===== src/rtl/control_sequencer_if.sv =====
// Control-unit <-> datapath signal bundle: IR feedback in, bus/register/ALU controls out.
// mem_rdy exists only when CTRL_MEM_WAIT_EN is defined.
interface control_sequencer_if #(parameter int OPW = 5);
    logic [31:0]    ir;
    logic           branch_flag;
`ifdef CTRL_MEM_WAIT_EN
    logic           mem_rdy;
`endif
    // bus drivers
    logic PCout, Zlowout, ZHighout, MDRout, HIout, LOout, InPortout, Cout;
    // register load enables
    logic MARin, PCin, MDRin, IRin, Yin, HIin, LOin, ZHIin, ZLOin;
    // general-purpose register file select/enable
    logic Gra, Grb, Grc, Rin, Rout, BAout;
    // miscellaneous strobes
    logic IncPC, Read, Write, CONin, OutPortin;
    logic [OPW-1:0] operation;
    logic           run;

    modport master (
        input  ir, branch_flag,
`ifdef CTRL_MEM_WAIT_EN
        input  mem_rdy,
`endif
        output PCout, Zlowout, ZHighout, MDRout, HIout, LOout, InPortout, Cout,
        output MARin, PCin, MDRin, IRin, Yin, HIin, LOin, ZHIin, ZLOin,
        output Gra, Grb, Grc, Rin, Rout, BAout,
        output IncPC, Read, Write, CONin, OutPortin,
        output operation, run
    );

    modport slave (
        output ir, branch_flag,
`ifdef CTRL_MEM_WAIT_EN
        output mem_rdy,
`endif
        input  PCout, Zlowout, ZHighout, MDRout, HIout, LOout, InPortout, Cout,
        input  MARin, PCin, MDRin, IRin, Yin, HIin, LOin, ZHIin, ZLOin,
        input  Gra, Grb, Grc, Rin, Rout, BAout,
        input  IncPC, Read, Write, CONin, OutPortin,
        input  operation, run
    );
endinterface


===== src/rtl/control_sequencer.sv =====
// Hardwired control sequencer: fetch T0-T2, opcode-specific execute T3-T7, HALT until clr.
// Optional CTRL_MEM_WAIT_EN: T1, ld T6 and st T7 stretch until mem_rdy.
module control_sequencer #(
    parameter int OPW = 5
) (
    input  logic                clk,
    input  logic                clr,
    control_sequencer_if.master bus
);

    typedef enum logic [3:0] {
        S_RST, S_T0, S_T1, S_T2, S_T3, S_T4, S_T5, S_T6, S_T7, S_HALT
    } state_t;

    typedef enum logic [3:0] {
        K_NOP, K_LD, K_LDI, K_ST, K_ALU, K_IMM, K_MULDIV, K_UNARY,
        K_BR, K_JR, K_IN, K_OUT, K_MFHI, K_MFLO, K_HALT
    } kind_t;

    localparam logic [OPW-1:0] OP_ADD = OPW'(5'b00011);

    state_t         state;
    kind_t          kind;
    logic [OPW-1:0] opcode;
    logic           mem_ok;

    assign opcode = bus.ir[31 -: OPW];

    // Only the opcode field steers sequencing; operand fields go straight to the datapath.
    logic unused_ir_bits;
    assign unused_ir_bits = ^bus.ir[31-OPW:0];

`ifdef CTRL_MEM_WAIT_EN
    assign mem_ok = bus.mem_rdy;
`else
    assign mem_ok = 1'b1;
`endif

    function automatic kind_t classify(input logic [OPW-1:0] op);
        case (op) inside
            5'b00000:          return K_LD;
            5'b00001:          return K_LDI;
            5'b00010:          return K_ST;
            [5'b00011:5'b01011]: return K_ALU;
            [5'b01100:5'b01110]: return K_IMM;
            5'b01111, 5'b10000: return K_MULDIV;
            5'b10001, 5'b10010: return K_UNARY;
            5'b10011:          return K_BR;
            5'b10100:          return K_JR;
            5'b10110:          return K_IN;
            5'b10111:          return K_OUT;
            5'b11000:          return K_MFHI;
            5'b11001:          return K_MFLO;
            5'b11011:          return K_HALT;
            default:           return K_NOP;
        endcase
    endfunction

    assign kind = classify(opcode);

    // NOTE: clr is sampled on the clock edge (synchronous), and all state updates use <= so
    // every read in this block sees the pre-edge value.
    always_ff @(posedge clk) begin
        if (clr) begin
            state <= S_RST;
        end else begin
            case (state)
                S_RST:  state <= S_T0;
                S_T0:   state <= S_T1;
                S_T1:   if (mem_ok) state <= S_T2;
                S_T2:   state <= (kind == K_HALT) ? S_HALT :
                                 (kind == K_NOP)  ? S_T0   : S_T3;
                S_T3:   state <= (kind inside {K_JR, K_IN, K_OUT, K_MFHI, K_MFLO}) ? S_T0 : S_T4;
                S_T4:   state <= (kind == K_UNARY) ? S_T0 : S_T5;
                S_T5:   state <= (kind inside {K_LD, K_ST, K_MULDIV, K_BR}) ? S_T6 : S_T0;
                S_T6: begin
                    if (kind == K_ST)      state <= S_T7;
                    else if (kind == K_LD) state <= mem_ok ? S_T7 : S_T6;
                    else                   state <= S_T0;
                end
                S_T7:   if (kind != K_ST || mem_ok) state <= S_T0;
                S_HALT: state <= S_HALT;
                default: state <= S_RST;
            endcase
        end
    end

    // NOTE: every output gets a default before the case so no path leaves one unassigned
    // (that would infer a latch).
    always_comb begin
        bus.PCout = 1'b0; bus.Zlowout = 1'b0; bus.ZHighout = 1'b0; bus.MDRout = 1'b0;
        bus.HIout = 1'b0; bus.LOout = 1'b0; bus.InPortout = 1'b0; bus.Cout = 1'b0;
        bus.MARin = 1'b0; bus.PCin = 1'b0; bus.MDRin = 1'b0; bus.IRin = 1'b0; bus.Yin = 1'b0;
        bus.HIin = 1'b0; bus.LOin = 1'b0; bus.ZHIin = 1'b0; bus.ZLOin = 1'b0;
        bus.Gra = 1'b0; bus.Grb = 1'b0; bus.Grc = 1'b0; bus.Rin = 1'b0; bus.Rout = 1'b0;
        bus.BAout = 1'b0; bus.IncPC = 1'b0; bus.Read = 1'b0; bus.Write = 1'b0;
        bus.CONin = 1'b0; bus.OutPortin = 1'b0;
        bus.operation = '0;
        bus.run = (state != S_RST) && (state != S_HALT);

        case (state)
            S_T0: begin bus.PCout = 1'b1; bus.MARin = 1'b1; bus.IncPC = 1'b1; bus.ZLOin = 1'b1; end
            S_T1: begin bus.Zlowout = 1'b1; bus.PCin = 1'b1; bus.Read = 1'b1; bus.MDRin = 1'b1; end
            S_T2: begin bus.MDRout = 1'b1; bus.IRin = 1'b1; end
            S_T3: case (kind)
                K_ALU, K_IMM:      begin bus.Grb = 1'b1; bus.Rout = 1'b1; bus.Yin = 1'b1; end
                K_LD, K_LDI, K_ST: begin bus.Grb = 1'b1; bus.BAout = 1'b1; bus.Yin = 1'b1; end
                K_MULDIV:          begin bus.Gra = 1'b1; bus.Rout = 1'b1; bus.Yin = 1'b1; end
                K_UNARY: begin
                    bus.Grb = 1'b1; bus.Rout = 1'b1; bus.ZLOin = 1'b1; bus.operation = opcode;
                end
                K_BR:   begin bus.Gra = 1'b1; bus.Rout = 1'b1; bus.CONin = 1'b1; end
                K_JR:   begin bus.Gra = 1'b1; bus.Rout = 1'b1; bus.PCin = 1'b1; end
                K_IN:   begin bus.InPortout = 1'b1; bus.Gra = 1'b1; bus.Rin = 1'b1; end
                K_OUT:  begin bus.Gra = 1'b1; bus.Rout = 1'b1; bus.OutPortin = 1'b1; end
                K_MFHI: begin bus.HIout = 1'b1; bus.Gra = 1'b1; bus.Rin = 1'b1; end
                K_MFLO: begin bus.LOout = 1'b1; bus.Gra = 1'b1; bus.Rin = 1'b1; end
                default: ;
            endcase
            S_T4: case (kind)
                K_ALU: begin
                    bus.Grc = 1'b1; bus.Rout = 1'b1; bus.ZLOin = 1'b1; bus.operation = opcode;
                end
                K_IMM:             begin bus.Cout = 1'b1; bus.ZLOin = 1'b1; bus.operation = opcode; end
                K_LD, K_LDI, K_ST: begin bus.Cout = 1'b1; bus.ZLOin = 1'b1; bus.operation = OP_ADD; end
                K_MULDIV: begin
                    bus.Grb = 1'b1; bus.Rout = 1'b1; bus.ZLOin = 1'b1; bus.ZHIin = 1'b1;
                    bus.operation = opcode;
                end
                K_UNARY: begin bus.Zlowout = 1'b1; bus.Gra = 1'b1; bus.Rin = 1'b1; end
                K_BR:    begin bus.PCout = 1'b1; bus.Yin = 1'b1; end
                default: ;
            endcase
            S_T5: case (kind)
                K_ALU, K_IMM, K_LDI: begin bus.Zlowout = 1'b1; bus.Gra = 1'b1; bus.Rin = 1'b1; end
                K_LD, K_ST:          begin bus.Zlowout = 1'b1; bus.MARin = 1'b1; end
                K_MULDIV:            begin bus.Zlowout = 1'b1; bus.LOin = 1'b1; end
                K_BR:    begin bus.Cout = 1'b1; bus.ZLOin = 1'b1; bus.operation = OP_ADD; end
                default: ;
            endcase
            S_T6: case (kind)
                K_LD:     begin bus.Read = 1'b1; bus.MDRin = 1'b1; end
                K_ST:     begin bus.Gra = 1'b1; bus.Rout = 1'b1; bus.MDRin = 1'b1; end
                K_MULDIV: begin bus.ZHighout = 1'b1; bus.HIin = 1'b1; end
                K_BR:     begin bus.Zlowout = 1'b1; bus.PCin = bus.branch_flag; end
                default: ;
            endcase
            S_T7: case (kind)
                K_LD:    begin bus.MDRout = 1'b1; bus.Gra = 1'b1; bus.Rin = 1'b1; end
                K_ST:    bus.Write = 1'b1;
                default: ;
            endcase
            default: ;
        endcase
    end

endmodule


===== src/flat_wrapper.sv =====
// flat-port wrapper written by rule: the top's interface ports become plain ports
module control_sequencer_flat 
#(
    parameter int OPW = 5
)
  (clk, clr, bus_ir, bus_branch_flag, bus_PCout, bus_Zlowout, bus_ZHighout, bus_MDRout, bus_HIout, bus_LOout, bus_InPortout, bus_Cout, bus_MARin, bus_PCin, bus_MDRin, bus_IRin, bus_Yin, bus_HIin, bus_LOin, bus_ZHIin, bus_ZLOin, bus_Gra, bus_Grb, bus_Grc, bus_Rin, bus_Rout, bus_BAout, bus_IncPC, bus_Read, bus_Write, bus_CONin, bus_OutPortin, bus_operation, bus_run);
  control_sequencer_if #(.OPW(OPW)) bus_i ();
  input  logic clk;
  input  logic clr;
  input wire logic [$bits(bus_i.ir)-1:0] bus_ir;
  input wire logic [$bits(bus_i.branch_flag)-1:0] bus_branch_flag;
  output wire logic [$bits(bus_i.PCout)-1:0] bus_PCout;
  output wire logic [$bits(bus_i.Zlowout)-1:0] bus_Zlowout;
  output wire logic [$bits(bus_i.ZHighout)-1:0] bus_ZHighout;
  output wire logic [$bits(bus_i.MDRout)-1:0] bus_MDRout;
  output wire logic [$bits(bus_i.HIout)-1:0] bus_HIout;
  output wire logic [$bits(bus_i.LOout)-1:0] bus_LOout;
  output wire logic [$bits(bus_i.InPortout)-1:0] bus_InPortout;
  output wire logic [$bits(bus_i.Cout)-1:0] bus_Cout;
  output wire logic [$bits(bus_i.MARin)-1:0] bus_MARin;
  output wire logic [$bits(bus_i.PCin)-1:0] bus_PCin;
  output wire logic [$bits(bus_i.MDRin)-1:0] bus_MDRin;
  output wire logic [$bits(bus_i.IRin)-1:0] bus_IRin;
  output wire logic [$bits(bus_i.Yin)-1:0] bus_Yin;
  output wire logic [$bits(bus_i.HIin)-1:0] bus_HIin;
  output wire logic [$bits(bus_i.LOin)-1:0] bus_LOin;
  output wire logic [$bits(bus_i.ZHIin)-1:0] bus_ZHIin;
  output wire logic [$bits(bus_i.ZLOin)-1:0] bus_ZLOin;
  output wire logic [$bits(bus_i.Gra)-1:0] bus_Gra;
  output wire logic [$bits(bus_i.Grb)-1:0] bus_Grb;
  output wire logic [$bits(bus_i.Grc)-1:0] bus_Grc;
  output wire logic [$bits(bus_i.Rin)-1:0] bus_Rin;
  output wire logic [$bits(bus_i.Rout)-1:0] bus_Rout;
  output wire logic [$bits(bus_i.BAout)-1:0] bus_BAout;
  output wire logic [$bits(bus_i.IncPC)-1:0] bus_IncPC;
  output wire logic [$bits(bus_i.Read)-1:0] bus_Read;
  output wire logic [$bits(bus_i.Write)-1:0] bus_Write;
  output wire logic [$bits(bus_i.CONin)-1:0] bus_CONin;
  output wire logic [$bits(bus_i.OutPortin)-1:0] bus_OutPortin;
  output wire logic [$bits(bus_i.operation)-1:0] bus_operation;
  output wire logic [$bits(bus_i.run)-1:0] bus_run;
  assign bus_i.ir = bus_ir;
  assign bus_i.branch_flag = bus_branch_flag;
  assign bus_PCout = bus_i.PCout;
  assign bus_Zlowout = bus_i.Zlowout;
  assign bus_ZHighout = bus_i.ZHighout;
  assign bus_MDRout = bus_i.MDRout;
  assign bus_HIout = bus_i.HIout;
  assign bus_LOout = bus_i.LOout;
  assign bus_InPortout = bus_i.InPortout;
  assign bus_Cout = bus_i.Cout;
  assign bus_MARin = bus_i.MARin;
  assign bus_PCin = bus_i.PCin;
  assign bus_MDRin = bus_i.MDRin;
  assign bus_IRin = bus_i.IRin;
  assign bus_Yin = bus_i.Yin;
  assign bus_HIin = bus_i.HIin;
  assign bus_LOin = bus_i.LOin;
  assign bus_ZHIin = bus_i.ZHIin;
  assign bus_ZLOin = bus_i.ZLOin;
  assign bus_Gra = bus_i.Gra;
  assign bus_Grb = bus_i.Grb;
  assign bus_Grc = bus_i.Grc;
  assign bus_Rin = bus_i.Rin;
  assign bus_Rout = bus_i.Rout;
  assign bus_BAout = bus_i.BAout;
  assign bus_IncPC = bus_i.IncPC;
  assign bus_Read = bus_i.Read;
  assign bus_Write = bus_i.Write;
  assign bus_CONin = bus_i.CONin;
  assign bus_OutPortin = bus_i.OutPortin;
  assign bus_operation = bus_i.operation;
  assign bus_run = bus_i.run;
  control_sequencer #(.OPW(OPW)) u_core (.clk(clk), .clr(clr), .bus(bus_i));
endmodule

===== config.mk =====
export PLATFORM = asap7
export DESIGN_NAME = control_sequencer_flat
export DESIGN_NICKNAME = d
export VERILOG_FILES = /design/src/rtl/control_sequencer_if.sv /design/src/rtl/control_sequencer.sv /design/src/flat_wrapper.sv
export SDC_FILE = /design/constraint.sdc
export NUM_CORES = 1
export LEC_CHECK = 0
export ABC_CLOCK_PERIOD_IN_PS = 250
export BUFFER_PORTS_ARGS = -buffer_cell BUFx4_ASAP7_75t_R
export CORE_MARGIN = 1.5
export CORE_UTILIZATION = 41
export CORNER = TC
export CTS_CLUSTER_SIZE = 30
export DETAILED_ROUTE_END_ITERATION = 7
export GPL_ROUTABILITY_DRIVEN = 0
export HOLD_SLACK_MARGIN = 8.0
export PLACE_DENSITY = 0.84
export SYNTH_ARGS = -nofsm -noshare
export SYNTH_HDL_FRONTEND = slang
export SYNTH_SLANG_ARGS = --single-unit

===== constraint.sdc =====
# times in ps, capacitances in fF
create_clock -name clk -period 250 [get_ports clk]
set_input_delay 37.5 -clock clk [delete_from_list [all_inputs] [get_ports clk]]
set_output_delay 37.5 -clock clk [all_outputs]
set_load 2 [all_outputs]

==> impl_metrics.toml, run 1 <==
[run_status]
outcome = "finished with violations"
violations = "setup timing"

[die]
ioPinCount = 69
rows = 21
die_w_um = 9.010
start_util_pct = 43.59
die-height_um = 9.010
dieArea_um2 = 81.18
coreArea_um2 = 33.99

[logic_synthesis]
synth_fa_ha_area_share_pct = 0
synth-async-reset-ratio_pct = 0
synthSimpleGateAreaFrac_pct = 48.62
synthXorXnorAreaFrac_pct = 2.264
syn_avg_cell_area_um2 = 0.1015
synth_seq_area_share_pct = 7.874
yosys-top-cells-area = "AND2x2 (11%), DFFHQNx1 (7.9%), AND3x1 (6.5%)"
syn_area_um2 = 14.81
synth_nets = 181
synth_comb_area_leader = "simple AND/OR/NAND/NOR gates"
synth.distinct_cells = 36
synth_compound_area_share_pct = 28.35
synth_top_area_share_pct = 10.63
yosys_warnings = 1
ys_ff_latch = 4
synth_cells = 146
ys.flop_type = "DFFHQNx1"
yosys.area.top_type = "AND2x2"

[drt]
drtIter0Drc = 44
drcViolationCount = 0
wire_per_inst_um = 2.110
vias = 1961
firstDrtPassIters = 4
drtAntennaViolNets = 0
via_per_inst = 6.929
finalWirelength_um = 597

[clock_network]
insertion_delay_ps = 35
cts_tree = "done"
numCtsBuffers = 3
hold_buffers = 0
path_clk_slew_ps = 10
htree_num_levels = 1
clock_sinks = 4
clockBufferDepth = 2
root_buffer = "BUFx2"

[final_layout]
largest_reg_flops = 4
nets = 278
design_area_um2 = 27.99
insertedDiodeCount = 0
final_cells = 283
synthToLayoutAreaGrowth_pct = 88.98
drive_gt1_share_pct = 70.95
reg_top3 = "u_core.state: 4 flops"
regMostFlops = "u_core.state"
fillers = 161

[global_route]
grt_max_degree = 14
track_usage_pct = 8.689
grt_pass1_vias = 1841
globalRouteOverflowTotal = 0
grt_pass1_wl_um = 915

[min_path]
hold_start = "clr"
hold_class = "input port to flop"

[worst_setup_path]
critPathLaunch = "u_core.state[1]"
cp-end-kind = "primary output"
worstSetupPathType = "flop to primary output"
worstPathRequired_ps = 213
crit_arrival_ps = 279
crit_fanout = 5
reg2reg_from = "u_core.state[1]"
start_kind = "flop"

[placement]
dp_hpwl_um = 389.8
placed_area_um2 = 23.31
place_inst = 263
port_buffers = 41
pre_cts_slack_ps = -32.60

[sta]
max_freq_mhz = 3158
report.final.slew_viol_count = 0
skew_ps = 1.337
fin_crit_sh_pct = 126.7
hold_viol = 0
period_needed_ps = 316.7
tightestPinTransition_ps = 49.72
worst_slack_ps = -66.68
slew-limit-headroom_pct = 84.46
rsz0062_at_grt = "true"
setup-violations-final = 34

[job]
maxCapViolCount = 0

[power_and_ir_drop]
power.density_nw_per_um2 = 4832
irDropWorstVdd_mv = 1.261
leakage_uw = 0.03976
==> metal layers <==
layer / track usage [%] / routed length [um] / vias to the layer above / share of wire, %
M5: 2.521 / 29 / 0 / 4.9
M2: 18.10 / 198 / 1024 / 33
M7: 0 / 0 / - / 0
M4: 2.017 / 61 / 32 / 10
M6: 0 / 0 / 0 / 0
M3: 19.19 / 308 / 187 / 52
M1: - / - / 718 / -
==> worst paths after layout <==
check,cells after the start,endpoint,slack [ps]
setup / recovery,6,bus_Gra,-67
hold / removal,3,u_core.state[2],44
setup reg to reg,9,u_core.state[3],-17
hold reg to reg,3,u_core.state[0],109
==> kinds of logic after synthesis <==
group | after synthesis
buffers and inverters | 26
AND/OR/NAND/NOR | 77
XOR/XNOR | 2
flip-flops | 4
AO/OA/AOI/OAI | 37
==> cell usage after synthesis (all sizes together) (4+ instances only) <==
| cell | instances |
|---|---|
| OR4 | 9 |
| AO32 | 4 |
| NAND2 | 8 |
| DFFHQN | 4 |
| OA21 | 9 |
| INV | 12 |
| AO21 | 8 |
| NOR2 | 7 |
| AND2 | 18 |
| AND4 | 8 |
| OR2 | 7 |
| BUF | 14 |
| AND3 | 11 |
| OR3 | 8 |
==> worst max-delay path, cell delays in order (launching register included) <==
cell	delay, ps
DFFHQNx1	66
AND4x2	36
BUFx6f	21
AND3x4	27
OR3x1	34
AO221x2	40
BUFx6f	19
==> through the flow <==
| stage | setup TNS (ps) | power (uW) | hold slack [ps] | utilization (%) |
|---|---|---|---|---|
| floorplan | -2.631 | 65.69 | 52.20 | - |
| global placement | -455.9 | 93.29 | 77.43 | 68.60 |
| detailed placement | -504.6 | 94.40 | 78.38 | 68.60 |
| CTS | -1182 | 126.8 | 41.31 | 78.59 |
| global route | -1664 | 139.0 | 43.90 | 82.37 |
| finish | -1494 | 135.3 | 44.03 | 82.37 |
==> where the power goes <==
group	total [uW]	leakage [uW]	internal (uW)	switching, uW
registers	22.5	0.000894	20.8	1.71
clock network	19.5	0.000205	12.0	7.45
logic	93.3	0.0387	53.4	39.8
total	135	0.0398	86.2	49.0
==> what timing repair did <==
item                       CTS  global route
setup buffers               13             7
gates resized for setup     69            19
pin swaps                   29            15
setup endpoints to repair   33            35
==> placed cells by master, fill, tap and decap left out, drive strengths merged, types with 4 or more instances in the layout <==
cell type,instances
BUF,109
AND2,18
INV,12
AND3,11
OA21,9
OR4,9
AO21,8
OR3,8
AND4,8
NAND2,8
OR2,7
NOR2,7
DFFHQN,4
AO32,4
==> area by class of cell <==
cell class / count / area (um^2) / area share [%]
multi-input combinational: 116 / 12.80 / 45.73
timing repair buffer: 106 / 11.94 / 42.66
tap: 42 / 1.225 / 4.375
sequential: 4 / 1.166 / 4.167
inverter: 12 / 0.6415 / 2.292
clock buffer: 3 / 0.2187 / 0.7813
Power figures use the tool's default switching activity.
==> inputs of run 2 (changes only) <==
==> constraint.sdc (replaced) <==
# times in ps, capacitances in fF
create_clock -name clk -period 250 [get_ports clk]
set_input_delay 37.5 -clock clk [delete_from_list [all_inputs] [get_ports clk]]
set_output_delay 37.5 -clock clk [all_outputs]
set_load 0.5 [all_outputs]
==> impl_metrics.toml, run 2 (synthesis gave the netlist of run 1 again) <==
[placement]
port_buffers = 41
dp_hpwl_um = 395.5

[sta]
skew_ps = 1.183
setup-violations-final = 36
worst_slack_ps = -64.71
holdWs_ps = 38.25
tightestPinTransition_ps = 51.39
max_freq_mhz = 3178
slew-limit-headroom_pct = 83.94
report.final.slew_viol_count = 0
period_needed_ps = 314.7
rsz0062_at_grt = "true"
hold_viol = 0
fin_crit_sh_pct = 125.9

[die]
start_util_pct = 43.59
rows = 21
die-height_um = 9.010
ioPinCount = 69
coreArea_um2 = 33.99
dieArea_um2 = 81.18
die_w_um = 9.010

[worst_setup_path]
path_cells = "BUFx3 > OR4x1 > NOR2x1 > AO32x1 > OR3x1 > BUFx4f"
rr_worst_depth = 10
crit_slowest_cell = "DFFHQNx1"
ff2ff_setup_slack_ps = -33
crit_arrival_ps = 277
slowest_delay_ps = 66
crit_fanout = 5
start_kind = "flop"
cp-end-kind = "primary output"
worstSetupPathType = "flop to primary output"
worstPathRequired_ps = 213

[final_layout]
reg_top3 = "u_core.state: 4 flops"
nets = 284
final_cell_mix = "BUFx3 (53), BUFx6f (34), BUFx4f (14)"
fin_util_pct = 84.47
fillers = 133
largest_reg_flops = 4
insertedDiodeCount = 0
regMostFlops = "u_core.state"
drive_gt1_share_pct = 72.06
synthToLayoutAreaGrowth_pct = 93.80
final_common_cell = "BUFx3"

[drt]
m4_length_um = 61
wl_m3_um = 317
wire_per_inst_um = 2.111
firstDrtPassIters = 3
wl_m2_um = 206
finalWirelength_um = 610
drcViolationCount = 0
vias = 1959
via_per_inst = 6.779
drtAntennaViolNets = 0
drtIter0Drc = 45

[clock_network]
numCtsBuffers = 3
cts_tree = "done"
path_clk_slew_ps = 13
clockBufferDepth = 2
htree_num_levels = 1
root_buffer = "BUFx2"
clock_sinks = 4
insertion_delay_ps = 36

[run_status]
outcome = "finished with violations"
violations = "setup timing"

[global_route]
globalRouteOverflowTotal = 0
grt_max_degree = 14
track_usage_pct = 8.552
grt_pass1_wl_um = 882
grt_pass1_vias = 1748

[power_and_ir_drop]
leakage_uw = 0.04132
irDropWorstVdd_mv = 1.391
power.density_nw_per_um2 = 4795

[job]
maxCapViolCount = 0

[min_path]
hold_class = "input port to flop"
min_path_cells = 3
run 2: cell types whose count changed in the layout (fill, tap and decap cells not counted), sizes merged:
cell and change:
BUF +6
run 2: worst paths after layout:
kind | startpoint | end
setup / recovery | u_core.state[1] | bus_Rout
setup reg to reg | u_core.state[1] | u_core.state[3]
hold / removal | clr | u_core.state[3]
hold reg to reg | u_core.state[3] | u_core.state[0]
run 2: critical path, delay by kind of cell, from the launching register on:
family / cells / cell delay (ps)
AND/OR/NAND/NOR: 3 / 93
flip-flops: 1 / 66
buffers and inverters: 2 / 49
AO/OA/AOI/OAI: 1 / 32
run 2: power breakdown:
group / switching (uW) / total, uW / internal [uW] / leakage (uW)
Sequential: 1.62 / 22.3 / 20.7 / 0.000894
Combinational: 36.7 / 92.8 / 56.1 / 0.0402
Clock: 10.4 / 22.6 / 12.2 / 0.000205
Total: 48.7 / 138 / 88.9 / 0.0413
run 2: metal layers:
layer,vias to the layer above,global-route usage (%),part of all wire (%)
M7,-,0,0
M3,154,19.03,52
M5,0,2.575,4.1
M6,0,0,0
M2,1051,17.80,34
M4,24,1.706,10
M1,730,-,-
run 2: metrics by stage:
step           instances  power [uW]  setup TNS (ps)  instance area, um^2  setup WS [ps]
3_3_place_gp         266       91.27          -373.1                23.52         -29.71
4_1_cts              281       129.9           -1137                27.28         -60.22
6_report             289       137.7           -1590                28.71         -64.71
5_1_grt              289       141.1           -1744                28.71         -69.97
3_5_place_dp         266       92.38          -397.5                23.52         -29.29
2_1_floorplan        146       62.16               0                14.84          1.716
run 2: area by class of cell:
type | instances | area [um^2] | share of cell area [%]
Timing Repair Buffer | 112 | 12.67 | 44.13
Clock buffer | 3 | 0.2187 | 0.7618
Sequential cell | 4 | 1.166 | 4.063
Multi-Input combinational cell | 116 | 12.77 | 44.49
Tap cell | 42 | 1.225 | 4.266
Inverter | 12 | 0.6561 | 2.285
run 2: timing repair:
item,in CTS,in global routing
hold buffers,0,0
cloned,0,0
resized for setup,73,25
setup endpoints to repair,33,37
setup buffers,15,13
pin swaps,32,21
==> inputs of run 3 (changes only) <==
- ABC_AREA: unset -> 1
- CORE_UTILIZATION: 41 -> 43
==> impl_metrics.toml, run 3 <==
[logic_synthesis]
synth-async-reset-ratio_pct = 0
synth.distinct_cells = 31
synth_top_area_share_pct = 10.11
synth_nets = 209
syn_avg_cell_area_um2 = 0.09946
synth_fa_ha_area_share_pct = 0
yosys_warnings = 1
synth_comb_area_leader = "simple AND/OR/NAND/NOR gates"
yosys.area.top_type = "NAND2x1"
synthSimpleGateAreaFrac_pct = 54.76
yosys-top-cells-area = "NAND2x1 (10%), NOR2x1 (10%), AOI21x1 (7.4%)"
ys.flop_type = "DFFHQNx1"
synthTopCellsByCount = "INVx1 (26), NAND2x1 (20), NOR2x1 (20)"
synth_seq_area_share_pct = 6.740
ys_ff_latch = 4
synth_compound_area_share_pct = 23.34
synthXorXnorAreaFrac_pct = 1.011
syn_area_um2 = 17.31
synth_cells = 174
synth.most_common_cell = "INVx1"

[drt]
m4_length_um = 46
vias = 1962
firstDrtPassIters = 2
drcViolationCount = 0
wl_m3_um = 326
drtIter0Drc = 23
drtAntennaViolNets = 0
finalWirelength_um = 600
wire_per_inst_um = 1.813
wl_m2_um = 205
via_per_inst = 5.927
top_layer = "M5"

[global_route]
track_usage_pct = 7.595
globalRouteOverflowTotal = 0
grt_pass1_vias = 1890
grt_max_degree = 10
grt_pass1_wl_um = 874

[sta]
worst_slack_ps = -72.96
slew-limit-headroom_pct = 82.84
max_freq_mhz = 3096
tightestPinTransition_ps = 54.90
hold_viol = 0
skew_ps = 1.116
setup-violations-final = 35
period_needed_ps = 323.0
report.final.slew_viol_count = 0
rsz0062_at_grt = "true"
fin_crit_sh_pct = 129.2

[clock_network]
clock_sinks = 4
insertion_delay_ps = 35
cts_tree = "done"
hold_buffers = 0
path_clk_slew_ps = 10
clockBufferDepth = 2
htree_num_levels = 1
root_buffer = "BUFx2"
numCtsBuffers = 3

[run_status]
outcome = "finished with violations"
violations = "setup timing"

[final_layout]
final_common_cell = "BUFx3"
insertedDiodeCount = 0
synthToLayoutAreaGrowth_pct = 83.91
reg_top3 = "u_core.state: 4 flops"
final_cell_mix = "BUFx3 (60), BUFx6f (28), NAND2x1 (17)"
regMostFlops = "u_core.state"
largest_reg_flops = 4
final_cells = 331
nets = 322
drive_gt1_share_pct = 65.26

[power_and_ir_drop]
leakage_uw = 0.04357
power.density_nw_per_um2 = 4472
power.total_uw = 142.3
irDropWorstVdd_mv = 2.017

[die]
die-height_um = 9.344
die_w_um = 9.344
ioPinCount = 69
dieArea_um2 = 87.31
start_util_pct = 44.11
rows = 23
coreArea_um2 = 39.23

[placement]
dp_hpwl_um = 417.3
place_inst = 307
port_buffers = 41

[worst_setup_path]
cp-end-kind = "primary output"
start_kind = "flop"
worstPathRequired_ps = 213
worstSetupPathType = "flop to primary output"
crit_fanout = 3
crit_arrival_ps = 285

[job]
maxCapViolCount = 0

[min_path]
hold_class = "input port to flop"
## run 3: changes by cell type after synthesis, moves of 5 or more
cell	previous run	this run
INVx1	7	26
AOI21x1	1	11
NOR2x1	6	20
OR4x1	8	0
NOR2x2	1	7
AND2x2	18	12
NAND2x1	7	20
OA21x2	9	4
AND4x1	7	1
## run 3: where the power goes
part / switching, uW / internal [uW] / total [uW] / leakage (uW)
Clock: 8.59 / 12.1 / 20.7 / 0.000205
Combinational: 47.4 / 52.2 / 99.6 / 0.0425
Sequential: 1.40 / 20.6 / 22.1 / 0.000894
## run 3: cell type report
cell class	count	area, um^2
tap	46	1.341
fill	173	7.407
sequential	4	1.166
timing repair buffer	116	12.41
inverter	30	1.648
multi-input combinational	132	15.05
clock buffer	3	0.2187
## run 3: kinds of logic after synthesis
family / count (synthesis)
buf+inv: 38
flops: 4
simple gates: 94
compound gates: 37
xor+xnor: 1
## run 3: worst paths after layout
kind	slack, ps	to	start	depth (start not counted)
min	49	u_core.state[1]	clr	3
min reg2reg	117	u_core.state[3]	u_core.state[0]	5
max	-73	bus_Gra	u_core.state[3]	9
max reg2reg	-33	u_core.state[2]	u_core.state[3]	12
## run 3: repair_timing
item,4_1_cts,5_1_grt
setup buffers,16,11
pin swaps,21,19
gates resized for setup,58,31
endpoints found under the setup margin,35,36
## run 3: stage by stage
step / TNS [ps] / hold slack, ps / setup slack [ps] / utilization, % / cell area [um^2]
floorplan: -108.6 / 59.02 / -16.55 / - / 18.01
global placement: -794.7 / 85.47 / -53.99 / 68.56 / 26.90
detailed placement: -834.5 / 86.11 / -57.40 / 68.56 / 26.90
CTS: -1229 / 49.46 / -64.55 / 77.00 / 30.21
global route: -1724 / 49.84 / -77.23 / 81.12 / 31.83
finish: -1558 / 49.43 / -72.96 / 81.12 / 31.83
## run 3: layer usage
layer	vias to the layer above	track usage, %
M7	-	0
M6	0	0
M5	0	1.353
M4	29	2.469
M3	112	17.29
M2	1044	15.14
M1	777	-
## run 3: worst max-delay path, stage by stage (launching register included)
cell and delay, ps:
DFFHQNx1 58, INVx2 18, NOR2x2 16, INVx2 13, OR3x1 27, BUFx3 23
AOI21x1 9, OR3x1 32, OR3x1 32, BUFx4f 19
